`config.mk`:
```
export PLATFORM = asap7
export DESIGN_NAME = lvda_proc_data_shifter
export DESIGN_NICKNAME = d
export VERILOG_FILES = /design/src/rtl/lvda_proc_data_shifter.sv
export SDC_FILE = /design/constraint.sdc
export NUM_CORES = 1
export LEC_CHECK = 0
export BUFFER_PORTS_ARGS = -buffer_cell BUFx2_ASAP7_75t_R
export CORE_ASPECT_RATIO = 0.8
export CORE_MARGIN = 1
export CORE_UTILIZATION = 30
export CORNER = TC
export DETAILED_ROUTE_END_ITERATION = 10
export PLACE_DENSITY = 0.57
export SLEW_MARGIN = 15
export SYNTH_ARGS = -nofsm -noshare
export SYNTH_HDL_FRONTEND = slang
export SYNTH_SLANG_ARGS = --single-unit
export TNS_END_PERCENT = 10
```
`constraint.sdc`:
```
# times in ps, capacitances in fF
create_clock -name SIM_CLK -period 390 [get_ports SIM_CLK]
set_clock_uncertainty 10 [all_clocks]
set_input_delay 39 -clock SIM_CLK [delete_from_list [all_inputs] [get_ports SIM_CLK]]
set_output_delay 39 -clock SIM_CLK [all_outputs]
set_load 10 [all_outputs]
```
`src/rtl/lvda_proc_data_shifter.sv`:
```
// LVDA process-data shifter: deserialises one LVDC word, latches group bits 1-7 and
// sequences the V1/Y4/Z4/Y6/LTRV write window. Define LVDA_PARITY_EN for the odd-parity bit.
module lvda_proc_data_shifter #(
    parameter int unsigned WORD_BITS = 26,
    parameter int unsigned HOLD_CYC  = 8
) (
    input  logic SIM_CLK,
    input  logic SIM_RST,
    input  logic WSTRT,
    input  logic LTR,
    input  logic SBIT,
    input  logic SBEN,
    output logic G1DV,
    output logic G2DV,
    output logic G3DV,
    output logic G4DV,
    output logic G5DV,
    output logic G6DV,
    output logic G7DV,
    output logic G1DVN,
    output logic G2DVN,
    output logic G3DVN,
    output logic G4DVN,
    output logic G5DVN,
    output logic G6DVN,
    output logic G7DVN,
    output logic V1,
    output logic Y4,
    output logic Z4,
    output logic Y6,
    output logic LTRV,
    output logic BUSY,
    output logic OVR
`ifdef LVDA_PARITY_EN
    ,
    output logic PERR
`endif
);

`ifdef LVDA_PARITY_EN
    localparam int unsigned NBITS = WORD_BITS + 1;
`else
    localparam int unsigned NBITS = WORD_BITS;
`endif
    localparam int unsigned BCW = $clog2(NBITS);
    localparam int unsigned HCW = $clog2(HOLD_CYC);

    typedef enum logic [1:0] {StIdle, StShift, StHold} state_e;

    state_e         state_q, state_d;
    logic [BCW-1:0] bit_cnt_q, bit_cnt_d;
    logic [HCW-1:0] hold_cnt_q, hold_cnt_d;
    logic [6:0]     stage_q, stage_d;
    logic [6:0]     gdv_q, gdv_d;
    logic [6:0]     gdvn_q, gdvn_d;
    logic           ltr_q, ltr_d;
    logic           ovr_q, ovr_d;
    logic           v1_q, v1_d;
    logic           y4_q, y4_d;
    logic           z4_q, z4_d;
    logic           y6_q, y6_d;
    logic           ltrv_q, ltrv_d;
    logic           busy_q, busy_d;
    logic           word_ok;
    logic           win_ok;
`ifdef LVDA_PARITY_EN
    logic           par_q, par_d;
    logic           good_q, good_d;
    logic           perr_q, perr_d;
`endif

    always_comb begin
        state_d    = state_q;
        bit_cnt_d  = bit_cnt_q;
        hold_cnt_d = hold_cnt_q;
        stage_d    = stage_q;
        gdv_d      = gdv_q;
        gdvn_d     = gdvn_q;
        ltr_d      = ltr_q;
        ovr_d      = ovr_q;
        word_ok    = 1'b1;
`ifdef LVDA_PARITY_EN
        par_d      = par_q;
        good_d     = good_q;
        perr_d     = perr_q;
`endif
        unique case (state_q)
            StIdle: begin
                if (WSTRT) begin
                    state_d   = StShift;
                    bit_cnt_d = '0;
                    ltr_d     = LTR;
`ifdef LVDA_PARITY_EN
                    par_d     = 1'b0;
`endif
                end
            end
            StShift: begin
                if (WSTRT) ovr_d = 1'b1;
                if (SBEN) begin
                    for (int i = 0; i < 7; i++) begin
                        if (bit_cnt_q == BCW'(i)) stage_d[i] = SBIT;
                    end
`ifdef LVDA_PARITY_EN
                    par_d = par_q ^ SBIT;
`endif
                    if (bit_cnt_q == BCW'(NBITS - 1)) begin
                        state_d    = StHold;
                        hold_cnt_d = '0;
`ifdef LVDA_PARITY_EN
                        // Odd parity: XOR over every bit including parity must be 1.
                        word_ok = par_d;
                        good_d  = par_d;
                        perr_d  = perr_q | ~par_d;
`endif
                        if (word_ok) begin
                            gdv_d  = stage_d;
                            gdvn_d = ~stage_d;
                        end
                    end else begin
                        bit_cnt_d = bit_cnt_q + BCW'(1);
                    end
                end
            end
            StHold: begin
                if (WSTRT) ovr_d = 1'b1;
                if (hold_cnt_q == HCW'(HOLD_CYC - 1)) begin
                    state_d = StIdle;
                end else begin
                    hold_cnt_d = hold_cnt_q + HCW'(1);
                end
            end
            default: state_d = StIdle;
        endcase

`ifdef LVDA_PARITY_EN
        win_ok = good_d;
`else
        win_ok = 1'b1;
`endif
        // Outputs are computed from next state so every output comes straight off a flop.
        v1_d   = (state_d == StHold) && win_ok;
        y4_d   = v1_d && (hold_cnt_d == HCW'(3));
        z4_d   = v1_d && (hold_cnt_d == HCW'(4));
        y6_d   = v1_d && (hold_cnt_d == HCW'(5));
        ltrv_d = v1_d && ltr_d;
        busy_d = (state_d != StIdle);
    end

    always_ff @(posedge SIM_CLK) begin
        if (SIM_RST) begin
            state_q    <= StIdle;
            bit_cnt_q  <= '0;
            hold_cnt_q <= '0;
            stage_q    <= '0;
            gdv_q      <= '0;
            gdvn_q     <= '1;
            ltr_q      <= 1'b0;
            ovr_q      <= 1'b0;
            v1_q       <= 1'b0;
            y4_q       <= 1'b0;
            z4_q       <= 1'b0;
            y6_q       <= 1'b0;
            ltrv_q     <= 1'b0;
            busy_q     <= 1'b0;
`ifdef LVDA_PARITY_EN
            par_q      <= 1'b0;
            good_q     <= 1'b0;
            perr_q     <= 1'b0;
`endif
        end else begin
            state_q    <= state_d;
            bit_cnt_q  <= bit_cnt_d;
            hold_cnt_q <= hold_cnt_d;
            stage_q    <= stage_d;
            gdv_q      <= gdv_d;
            gdvn_q     <= gdvn_d;
            ltr_q      <= ltr_d;
            ovr_q      <= ovr_d;
            v1_q       <= v1_d;
            y4_q       <= y4_d;
            z4_q       <= z4_d;
            y6_q       <= y6_d;
            ltrv_q     <= ltrv_d;
            busy_q     <= busy_d;
`ifdef LVDA_PARITY_EN
            par_q      <= par_d;
            good_q     <= good_d;
            perr_q     <= perr_d;
`endif
        end
    end

    assign G1DV  = gdv_q[0];
    assign G2DV  = gdv_q[1];
    assign G3DV  = gdv_q[2];
    assign G4DV  = gdv_q[3];
    assign G5DV  = gdv_q[4];
    assign G6DV  = gdv_q[5];
    assign G7DV  = gdv_q[6];
    assign G1DVN = gdvn_q[0];
    assign G2DVN = gdvn_q[1];
    assign G3DVN = gdvn_q[2];
    assign G4DVN = gdvn_q[3];
    assign G5DVN = gdvn_q[4];
    assign G6DVN = gdvn_q[5];
    assign G7DVN = gdvn_q[6];
    assign V1    = v1_q;
    assign Y4    = y4_q;
    assign Z4    = z4_q;
    assign Y6    = y6_q;
    assign LTRV  = ltrv_q;
    assign BUSY  = busy_q;
    assign OVR   = ovr_q;
`ifdef LVDA_PARITY_EN
    assign PERR  = perr_q;
`endif

endmodule
```
==> impl_metrics.csv, run 1 <==
group,metric,value,unit
placement,detailedPlacementHpwl,353,um
clock_network,clock_sinks,38,
global_routing,global_route_m3_utilization,7.48,%
timing,layout_setup_ws,86.4,ps
global_routing,grt-busiest-layer,"M2",
finish,antenna_cells_inserted,0,
status,run_status,"finished, final reports clean",
routing,viasPerCell,6.35,
floorplanning,dieHeight,10.6,um
placement,gp_congestion,0.519,
synth,synth-compound-area-share,23.0,%
clock_network,clk_latency,55,ps
synth,synth_comb_area_leader,"simple AND/OR/NAND/NOR gates",
worst_hold_path,holdPathStages,2,
timing,finalHoldViolations,0,
synth,synthesis.area_per_instance,0.133,um2
setup_path,start_kind,"flip-flop",
setup_path,crit_path_top_delay_cell,"DFFHQNx1_ASAP7_75t_R",
global_routing,via_count_of_the_first_global_routing_pass,1709,
floorplanning,die_area,135,um2
routing,detail_route.drc_violations,0,
finish,layout.nets,233,
timing,max_freq,3290,MHz
setup_path,endpoint_kind_of_the_worst_setup_timing_path,"flip-flop",
timing,setup_viol,0,
synth,syn-cell-area,27.6,um2
synth,synth_seq_cells,38,
global_routing,grt_max_degree,25,
power_and_ir_drop,peakVddDrop,2090,uV
global_routing,gr-usage-all-layers,4.64,%
setup_path,setup.worst_path.class,"flip-flop to flip-flop",
clock_network,tritoncts,"built",
setup_path,worst-r2r-setup-slack,86,ps
worst_hold_path,hold-path-endpoint,"ltr_q$_SDFF_PP0_",
timing,worst_slew_margin_rel,66.6,%
synth,mappedNetlistNets,214,
setup_path,r2r_start,"bit_cnt_q[3]$_SDFFE_PP0P_",
routing,total_number_of_vias,1835,
clock_network,clock_tree.buffer_depth,2,
floorplanning,die_x,12.7,um
global_routing,grt_use_m4,1.71,%
floorplanning,placement_rows,31,
setup_path,worstPathCellList,"NOR2x1 > AND4x1 > NAND2x1 > AND4x1",
timing,rsz0062_at_grt,"no",
worst_hold_path,min_path_type,"input port to flip-flop",
routing,drt.antenna.violating_nets,0,
power_and_ir_drop,power.density_cell_area,6620,nW/um2
timing,timing_max_transition_violations_final,0,
routing,drt_iter0_drc,28,
synth,unique_masters_post_synth,32,
timing,final.hold.worst_slack,4.24,ps
worst_hold_path,hold_start,"LTR",
synth,synth.yosys.seq_area_share,40.1,%
setup_path,worst-path-max-fanout,12,
placement,pre_cts_slack,85.3,ps
clock_network,number_of_buffers_created_by_cts,5,
synth,post_synth_and_or_nand_nor_area_fraction,24.9,%
setup_path,timing.critical_path.slowest_cell_delay,89,ps
power_and_ir_drop,leakage,0.0275,uW
finish,fin_util,34.2,%
synth,synth_xor_area_share,0.581,%
routing,routed_wire_length,491,um
global_routing,global_route.overflow_total,0,
floorplanning,core_area,89.5,um2
clock_network,h-tree-depth,2,
timing,period_minus_slack,304,ps
synth,adder_cell_share_of_the_synthesized_area,0,%
placement,place.port_buffers,26,
global_routing,wire_length_of_the_first_global_routing_pass,805,um
setup_path,critical_path_required,423,ps
routing,detailedRoute.firstPassIterationCount,4,
clock_network,cts-root-buf,"BUFx4_ASAP7_75t_R",
timing,fin_crit_sh,77.8,%
setup_path,critical_path_arrival,337,ps
synth,yosys_warnings,1,
synth,gate_count_of_the_mapped_netlist,208,
setup_path,rr_endpoint,"hold_cnt_q[1]$_SDFF_PP0_",
finish,area_growth_syn_to_layout,10.9,%
clock_network,clkTransAtPathRegs,22,ps
floorplanning,boundaryPins,27,
routing,routedWlPerCell,1.70,um
floorplanning,start_util,30.8,%
run,maxCapViolations,0,
setup_path,critical-path-top-cell-by-count,"AND4x1_ASAP7_75t_R",
setup_path,worst_r2r_path_depth,4,
timing,worst_slew_pin_slew,107,ps
finish,drive_gt1_share,33.0,%
global_routing,global_route.usage.m2,12.2,%
timing,setup_tns,0,ps
[Yosys cell counts]
master | instances | area share (%)
AOI21x1_ASAP7_75t_R | 7 | 3.0
AND2x2_ASAP7_75t_R | 6 | 1.9
AO21x1_ASAP7_75t_R | 7 | 2.2
NOR2x1_ASAP7_75t_R | 7 | 2.2
NAND2x1_ASAP7_75t_R | 7 | 2.2
OA31x2_ASAP7_75t_R | 1 | 0.79
OR4x1_ASAP7_75t_R | 2 | 0.74
XNOR2x2_ASAP7_75t_R | 1 | 0.58
BUFx4f_ASAP7_75t_R | 1 | 0.42
BUFx3_ASAP7_75t_R | 7 | 2.2
NAND3x1_ASAP7_75t_R | 2 | 1.2
INVx1_ASAP7_75t_R | 27 | 4.3
OA21x2_ASAP7_75t_R | 12 | 4.4
DFFHQNx1_ASAP7_75t_R | 38 | 40
AO31x2_ASAP7_75t_R | 2 | 1.7
OA211x2_ASAP7_75t_R | 9 | 3.8
OR2x2_ASAP7_75t_R | 2 | 0.63
OR3x1_ASAP7_75t_R | 11 | 3.5
AOI221x1_ASAP7_75t_R | 1 | 0.74
INVx2_ASAP7_75t_R | 3 | 0.63
BUFx6f_ASAP7_75t_R | 1 | 0.53
AND3x4_ASAP7_75t_R | 1 | 0.74
AND3x1_ASAP7_75t_R | 14 | 4.4
AOI211x1_ASAP7_75t_R | 8 | 5.1
OAI21x1_ASAP7_75t_R | 3 | 1.3
BUFx12f_ASAP7_75t_R | 1 | 0.95
BUFx2_ASAP7_75t_R | 7 | 1.8
OR5x1_ASAP7_75t_R | 4 | 1.7
INVx8_ASAP7_75t_R | 1 | 0.53
OR3x2_ASAP7_75t_R | 1 | 0.37
AND4x1_ASAP7_75t_R | 12 | 4.4
AND5x1_ASAP7_75t_R | 2 | 0.85
[flip-flops by register name, indices dropped and copies added (netlist names)]
signal,flops
Z4,1
hold_cnt_q,3
stage_q,7
gdvn_q,7
ltr_q,1
Y4,1
BUSY,1
state_q,2
LTRV,1
OVR,1
Y6,1
bit_cnt_q,5
gdv_q,7
[power breakdown]
group | leakage (uW) | internal, uW | total, uW | switching (uW)
registers | 0.00831 | 117 | 119 | 1.97
clock network | 0.000810 | 29.0 | 66.1 | 37.1
logic | 0.0184 | 6.37 | 17.5 | 11.1
[cell usage in the layout (no fill, tap or decap), types with 4 or more instances in the layout]
cell type,Yosys,final
DFFHQNx1_ASAP7_75t_R,38,38
AND3x1_ASAP7_75t_R,14,14
OR3x1_ASAP7_75t_R,11,11
OR5x1_ASAP7_75t_R,4,4
OA211x2_ASAP7_75t_R,9,9
AND4x1_ASAP7_75t_R,12,12
AO21x1_ASAP7_75t_R,7,7
AND2x2_ASAP7_75t_R,6,6
BUFx2_ASAP7_75t_R,7,27
BUFx4_ASAP7_75t_R,0,5
NOR2x1_ASAP7_75t_R,7,7
AOI211x1_ASAP7_75t_R,8,8
NAND2x1_ASAP7_75t_R,7,7
AOI21x1_ASAP7_75t_R,7,7
OA21x2_ASAP7_75t_R,12,12
INVx1_ASAP7_75t_R,27,27
[through the flow]
stage	total power (uW)	cell area [um2]	cells
global placement	141	29.8	281
global route	209	30.6	289
floorplan	139	27.6	208
detailed placement	141	29.8	281
CTS	205	30.6	289
finish	203	30.6	289
[worst max-delay path by stage]
stage	from	end	slack [ps]	cells after the start
floorplan	state_q[1]$_SDFF_PP0_	bit_cnt_q[1]$_SDFFE_PP0P_	153	5
global placement	bit_cnt_q[3]$_SDFFE_PP0P_	hold_cnt_q[1]$_SDFF_PP0_	91	4
detailed placement	bit_cnt_q[3]$_SDFFE_PP0P_	hold_cnt_q[1]$_SDFF_PP0_	85	4
CTS	bit_cnt_q[3]$_SDFFE_PP0P_	hold_cnt_q[1]$_SDFF_PP0_	89	4
global route	bit_cnt_q[3]$_SDFFE_PP0P_	hold_cnt_q[1]$_SDFF_PP0_	77	4
finish	bit_cnt_q[3]$_SDFFE_PP0P_	hold_cnt_q[1]$_SDFF_PP0_	86	4
[critical path: cells and delay by family (launching register included)]
kind          cells  cell delay (ps)
flops             1               89
simple gates      4              189
[what timing repair did]
item | CTS | global route
setup endpoints to repair | 0 | 0
gates resized for setup | 0 | 0
hold buffers | 1 | 0
setup buffers | 0 | 0
endpoints found under the hold margin | 1 | 0
[cells by family after synthesis]
family | count (synthesis)
compound gates | 50
simple gates | 71
xor+xnor | 1
flops | 38
buf+inv | 48
[area by class of cell]
type	instances	area, um2
timing repair buffer	29	2.14
fill	437	58.9
clock inverter	1	0.0729
sequential	38	11.1
inverter	31	1.50
tap	62	1.81
clock buffer	6	0.627
multi-input combinational	122	13.4
[layer usage]
layer / routed length, um / vias up
M6: 0 / 0
M1: - / 759
M7: 0 / -
M3: 197 / 108
M5: 13 / 0
M2: 234 / 947
M4: 45 / 21
Power figures use the tool's default switching activity.
==> inputs of run 2 (changes only) <==
Clock period 390 ps to 290 ps, I/O delays scaled along.
==> run 2 against run 1 <==
Net effect: critical path depth up 1; largest power group unchanged; power grew 61%; sequential power grew 34%; worst hold slack worse by 1.8 ps; final cell count rose by 4.2%; worst setup slack got worse by 58 ps; register-to-register slack got worse by 58 ps; combinational power grew 49%; flip-flop and latch count unchanged.
==> impl_metrics.csv, run 2 (synthesized netlist as in run 1, its figures left out) <==
group,metric,value,unit
global_routing,via_count_of_the_first_global_routing_pass,1837,
routing,detailedRoute.firstPassIterationCount,4,
power_and_ir_drop,power_switching,72.5,uW
clock_network,tritoncts,"built",
placement,detailedPlacementHpwl,377,um
finish,layout.nets,244,
clock_network,number_of_buffers_created_by_cts,5,
status,run_status,"finished, final reports clean",
clock_network,cts_resized,0,
timing,worst_slew_margin_rel,66.0,%
power_and_ir_drop,leakage,0.0301,uW
setup_path,endpoint_kind_of_the_worst_setup_timing_path,"flip-flop",
finish,reg.largest.list,"gdv_q x7, gdvn_q x7, stage_q x7",
setup_path,critical_path_arrival,303,ps
setup_path,rr_endpoint,"bit_cnt_q[4]$_SDFFE_PP0P_",
setup_path,timing.critical_path.slowest_cell_delay,95,ps
clock_network,clock_tree.buffer_depth,2,
clock_network,clock_sinks,38,
routing,viasPerCell,6.36,
floorplanning,die_x,12.7,um
finish,multi_input_combinational_cell_area,13.4,um2
timing,max_freq,3820,MHz
clock_network,cts-root-buf,"BUFx4_ASAP7_75t_R",
setup_path,setup.worst_path.class,"flip-flop to flip-flop",
setup_path,crit_path_top_delay_cell,"DFFHQNx1_ASAP7_75t_R",
floorplanning,boundaryPins,27,
setup_path,worstPathCellList,"INVx8 > OR3x2 > BUFx3 > OA21x2 > OA211x2",
timing,finalHoldViolations,0,
routing,routed_wire_length,513,um
routing,detail_route.drc_violations,0,
power_and_ir_drop,sequentialPowerShare,48.9,%
power_and_ir_drop,internal_power,253,uW
routing,routedWlPerCell,1.70,um
finish,mostFrequentLayoutCells,"DFFHQNx1_ASAP7_75t_R, BUFx2_ASAP7_75t_R, INVx1_ASAP7_75t_R",
finish,nFillCells,439,
placement,place.port_buffers,26,
routing,total_number_of_vias,1913,
setup_path,crit_family,"flip-flops",
finish,final_cell_area,32.1,um2
floorplanning,die_area,135,um2
finish,antenna_cells_inserted,0,
timing,period_minus_slack,262,ps
power_and_ir_drop,netSwitchingFraction,22.2,%
timing,timing_max_transition_violations_final,0,
clock_network,h-tree-depth,2,
clock_network,clkTransAtPathRegs,24,ps
run,maxCapViolations,0,
timing,setup_viol,0,
timing,fin_crit_sh,90.3,%
setup_path,worst-path-buf-inv,2,
routing,drt.antenna.violating_nets,0,
placement,gp_congestion,0.533,
power_and_ir_drop,pwr-share-clk,43.1,%
placement,place_area,30.4,um2
floorplanning,core_area,89.5,um2
setup_path,start_kind,"flip-flop",
worst_hold_path,holdPathStages,3,
power_and_ir_drop,pwr-share-comb,8.0,%
power_and_ir_drop,peakVddDrop,2720,uV
worst_hold_path,hold_start,"SIM_RST",
worst_hold_path,hold-path-endpoint,"hold_cnt_q[2]$_SDFF_PP0_",
finish,area.sequential,11.1,um2
finish,drive_gt1_share,36.4,%
routing,drt_iter0_drc,32,
setup_path,worst-r2r-setup-slack,28,ps
finish,layout_commonest_cell,"DFFHQNx1_ASAP7_75t_R",
global_routing,global_route.overflow_total,0,
setup_path,worst_r2r_path_depth,5,
timing,setup_tns,0,ps
power_and_ir_drop,power.density_cell_area,10200,nW/um2
worst_hold_path,min_path_type,"input port to flip-flop",
global_routing,grt_max_degree,18,
floorplanning,dieHeight,10.6,um
global_routing,gr-usage-all-layers,4.92,%
setup_path,r2r_start,"state_q[1]$_SDFF_PP0_",
floorplanning,placement_rows,31,
setup_path,critical_path_required,332,ps
timing,rsz0062_at_grt,"no",
clock_network,clk_latency,56,ps
finish,area_growth_syn_to_layout,16.2,%
timing,worst_slew_pin_slew,109,ps
setup_path,worst-path-max-fanout,14,
floorplanning,start_util,30.8,%
global_routing,wire_length_of_the_first_global_routing_pass,851,um
==> run 2: cell type report <==
type	instances	share of cell area, %
tap	62	5.64
inverter	31	4.68
timing repair buffer	40	9.50
multi-input combinational	122	41.7
clock buffer	8	3.95
sequential	38	34.5
==> run 2: power groups by stage <==
stage                     logic (uW)  clock network (uW)  registers, uW
after global routing            27.4                 147            159
after global placement          24.9                   0            166
final                           26.1                 141            159
after detailed placement        24.9                   0            166
after floorplan                 21.6                   0            166
after CTS                       26.2                 143            159
==> run 2: routing by layer <==
metal	global-route usage [%]	wire length, um	vias up
M2	12.2	235	1004
M5	1.71	17	0
M4	1.91	43	23
M1	-	-	782
M7	0	0	-
M6	0	0	0
M3	8.29	217	104
==> run 2: per-stage QoR <==
step / setup WS (ps) / utilization, % / hold WS, ps / power, uW / std cells
detailed placement: 32.1 / 34.0 / 43.9 / 191 / 288
floorplan: 53.2 / - / 21.8 / 187 / 208
global placement: 34.7 / 34.0 / 43.1 / 191 / 288
CTS: 28.2 / 35.8 / 1.73 / 328 / 301
global route: 20.7 / 35.8 / 1.53 / 334 / 301
finish: 28.1 / 35.8 / 2.40 / 326 / 301
==> run 2: worst max path at each step <==
stage | start | endpoint | slack (ps) | cells past startpoint
floorplan | state_q[1]$_SDFF_PP0_ | bit_cnt_q[1]$_SDFFE_PP0P_ | 53 | 5
global placement | state_q[1]$_SDFF_PP0_ | bit_cnt_q[4]$_SDFFE_PP0P_ | 35 | 5
detailed placement | state_q[1]$_SDFF_PP0_ | gdv_q[4]$_SDFFE_PP0P_ | 32 | 4
CTS | state_q[1]$_SDFF_PP0_ | bit_cnt_q[4]$_SDFFE_PP0P_ | 28 | 5
global route | state_q[1]$_SDFF_PP0_ | gdv_q[3]$_SDFFE_PP0P_ | 21 | 4
finish | state_q[1]$_SDFF_PP0_ | bit_cnt_q[4]$_SDFFE_PP0P_ | 28 | 5
==> run 2: worst register-to-register path, stage delays in order, from the launching register on <==
cell	delay, ps
DFFHQNx1_ASAP7_75t_R	95
INVx8_ASAP7_75t_R	17
OR3x2_ASAP7_75t_R	38
BUFx3_ASAP7_75t_R	33
OA21x2_ASAP7_75t_R	34
OA211x2_ASAP7_75t_R	31
==> run 2: repair_timing <==
item                      4_1_cts  5_1_grt
setup buffers                   0        0
hold endpoints to repair        5        0
hold buffers                    5        0
==> inputs of run 3 (changes only) <==
Settings changed: BUFFER_PORTS_ARGS -buffer_cell BUFx2_ASAP7_75t_R to not set, DONT_BUFFER_PORTS set to 1, PLACE_DENSITY 0.57 to 0.54.
==> run 3 against run 2 <==
Net effect: via count fell by 2.8%; flip-flop and latch count did not move; count of clock-buffer cells in the layout fell by 3; register-to-register slack barely moved; fmax fell by 0.40%; worst setup slack got worse by 1.0 ps; utilization fell by 1.9 points; routed wire length rose by 1.4%; cell area fell by 5.3%.
==> impl_metrics.csv, run 3 (synthesized netlist as in run 1, its figures left out) <==
group,metric,value,unit
status,run_status,"finished, final reports clean",
finish,antenna_cells_inserted,0,
clock_network,clkTransAtPathRegs,25,ps
timing,worst_slew_pin_slew,119,ps
setup_path,critical_path_arrival,305,ps
run,maxCapViolations,0,
clock_network,number_of_buffers_created_by_cts,5,
floorplanning,die_area,135,um2
setup_path,critical_path_required,332,ps
timing,setup_tns,0,ps
clock_network,clk_latency,57,ps
routing,drt_iter0_drc,37,
setup_path,timing.critical_path.slowest_cell_delay,88,ps
timing,rsz0062_at_grt,"no",
timing,layout_setup_ws,27.1,ps
floorplanning,boundaryPins,27,
timing,finalHoldViolations,0,
power_and_ir_drop,netSwitchingFraction,27.0,%
setup_path,worst-path-buf-inv,1,
finish,reg.largest.list,"gdv_q x7, gdvn_q x7, stage_q x7",
timing,fin_crit_sh,90.7,%
setup_path,worst-path-max-fanout,9,
finish,fin_util,34.0,%
clock_network,tritoncts,"built",
global_routing,global_route.overflow_total,0,
timing,setup_viol,0,
placement,pre_cts_slack,29.7,ps
placement,gp_congestion,0.510,
setup_path,setup.worst_path.class,"flip-flop to flip-flop",
power_and_ir_drop,power.density_cell_area,9150,nW/um2
setup_path,endpoint_kind_of_the_worst_setup_timing_path,"flip-flop",
setup_path,worst_r2r_path_depth,4,
clock_network,cts_resized,0,
floorplanning,placement_rows,31,
placement,place.port_buffers,0,
power_and_ir_drop,pwr-share-comb,8.6,%
timing,timing_max_transition_violations_final,0,
worst_hold_path,min_path_type,"input port to flip-flop",
finish,drive_gt1_share,31.5,%
floorplanning,core_area,89.5,um2
setup_path,start_kind,"flip-flop",
timing,max_freq,3800,MHz
finish,mostFrequentLayoutCells,"DFFHQNx1_ASAP7_75t_R, INVx1_ASAP7_75t_R, AND3x1_ASAP7_75t_R",
power_and_ir_drop,sequentialPowerShare,57.6,%
setup_path,rr_endpoint,"gdvn_q[2]$_SDFFE_PP1P_",
power_and_ir_drop,power_switching,75.0,uW
routing,viasPerCell,6.55,
floorplanning,start_util,30.8,%
floorplanning,dieHeight,10.6,um
power_and_ir_drop,totalPowerFinal,278,uW
clock_network,clock_tree.buffer_depth,2,
finish,area_growth_syn_to_layout,10.1,%
global_routing,wire_length_of_the_first_global_routing_pass,844,um
placement,detailedPlacementHpwl,375,um
power_and_ir_drop,internal_power,203,uW
worst_hold_path,hold-path-endpoint,"bit_cnt_q[2]$_SDFFE_PP0P_",
finish,nFillCells,411,
timing,period_minus_slack,263,ps
setup_path,crit_family,"simple AND/OR/NAND/NOR gates",
power_and_ir_drop,peakVddDrop,3360,uV
setup_path,worst-r2r-setup-slack,27,ps
routing,total_number_of_vias,1860,
clock_network,h-tree-depth,2,
clock_network,cts-root-buf,"BUFx4_ASAP7_75t_R",
setup_path,r2r_start,"bit_cnt_q[1]$_SDFFE_PP0P_",
timing,worst_slew_margin_rel,62.7,%
worst_hold_path,hold_start,"WSTRT",
power_and_ir_drop,pwr-share-clk,33.8,%
setup_path,worstPathCellList,"INVx2 > OR5x1 > OA21x2 > OR3x1",
routing,routed_wire_length,520,um
finish,layout.nets,227,
routing,drt.antenna.violating_nets,0,
clock_network,clock_sinks,38,
power_and_ir_drop,leakage,0.0274,uW
finish,layout_commonest_cell,"DFFHQNx1_ASAP7_75t_R",
global_routing,gr-usage-all-layers,4.91,%
routing,detailedRoute.firstPassIterationCount,3,
clock_network,cts_post_setup_buffers_inserted,0,
setup_path,crit_path_top_delay_cell,"DFFHQNx1_ASAP7_75t_R",
worst_hold_path,holdPathStages,3,
routing,routedWlPerCell,1.83,um
routing,detail_route.drc_violations,0,
global_routing,via_count_of_the_first_global_routing_pass,1681,
global_routing,grt_max_degree,25,
floorplanning,die_x,12.7,um
==> run 3: cell count changes in the layout (fill, tap and decap cells not counted) <==
cell	previous run	this run
BUFx24_ASAP7_75t_R	1	0
BUFx4f_ASAP7_75t_R	1	0
BUFx3_ASAP7_75t_R	9	13
INVx5_ASAP7_75t_R	0	1
BUFx2_ASAP7_75t_R	31	10
INVx3_ASAP7_75t_R	0	2
BUFx10_ASAP7_75t_R	1	0
==> run 3: how the worst max path moves through the flow <==
stage	start	to	cells past startpoint	slack [ps]
final	bit_cnt_q[1]$_SDFFE_PP0P_	gdvn_q[2]$_SDFFE_PP1P_	4	27
after floorplan	state_q[1]$_SDFF_PP0_	bit_cnt_q[1]$_SDFFE_PP0P_	5	53
after CTS	state_q[1]$_SDFF_PP0_	gdv_q[0]$_SDFFE_PP0P_	4	29
after global placement	state_q[1]$_SDFF_PP0_	gdv_q[4]$_SDFFE_PP0P_	4	33
after global routing	state_q[1]$_SDFF_PP0_	gdv_q[4]$_SDFFE_PP0P_	4	18
after detailed placement	state_q[1]$_SDFF_PP0_	gdv_q[0]$_SDFFE_PP0P_	4	30
==> run 3: what timing repair did <==
item,CTS,global route
endpoints found under the setup margin,0,0
hold buffers,9,1
endpoints found under the hold margin,32,1
==> run 3: area by class of cell <==
class | count | area (um2) | share of cell area [%]
Clock inverter | 3 | 0.248 | 0.816
Tap cell | 62 | 1.81 | 5.95
Timing Repair Buffer | 23 | 1.87 | 6.14
Inverter | 31 | 1.50 | 4.94
Multi-Input combinational cell | 122 | 13.4 | 44.0
Clock buffer | 5 | 0.510 | 1.68
Sequential cell | 38 | 11.1 | 36.5
==> run 3: routing by layer <==
metal	GRT usage [%]	part of all wire, %	up-vias	routed length [um]
M7	0	0	-	0
M6	0	0	0	0
M5	1.59	2.9	0	15
M4	1.89	7.7	20	40
M3	7.89	42	89	217
M2	12.8	47	1003	246
M1	-	-	748	-
==> run 3: power groups by stage <==
| stage | Clock [uW] | Combinational, uW | Sequential (uW) |
|---|---|---|---|
| floorplan | 0 | 21.6 | 166 |
| global route | 100 | 25.3 | 160 |
| CTS | 96.0 | 23.9 | 160 |
| global placement | 0 | 18.9 | 167 |
| finish | 93.9 | 24.0 | 160 |
| detailed placement | 0 | 18.8 | 167 |
==> run 3: per-stage QoR <==
stage / cell area (um2) / cells / hold slack [ps]
after floorplan: 27.6 / 208 / 21.8
after global placement: 28.9 / 266 / 16.1
after detailed placement: 28.9 / 266 / 16.3
after CTS: 30.3 / 283 / 0.928
after global routing: 30.4 / 284 / 1.11
final: 30.4 / 284 / 1.92
==> run 3: tightest hold or removal path, stage by stage <==
cell and delay [ps]:
BUFx2_ASAP7_75t_R 18, NAND3x1_ASAP7_75t_R 18, AND3x1_ASAP7_75t_R 20
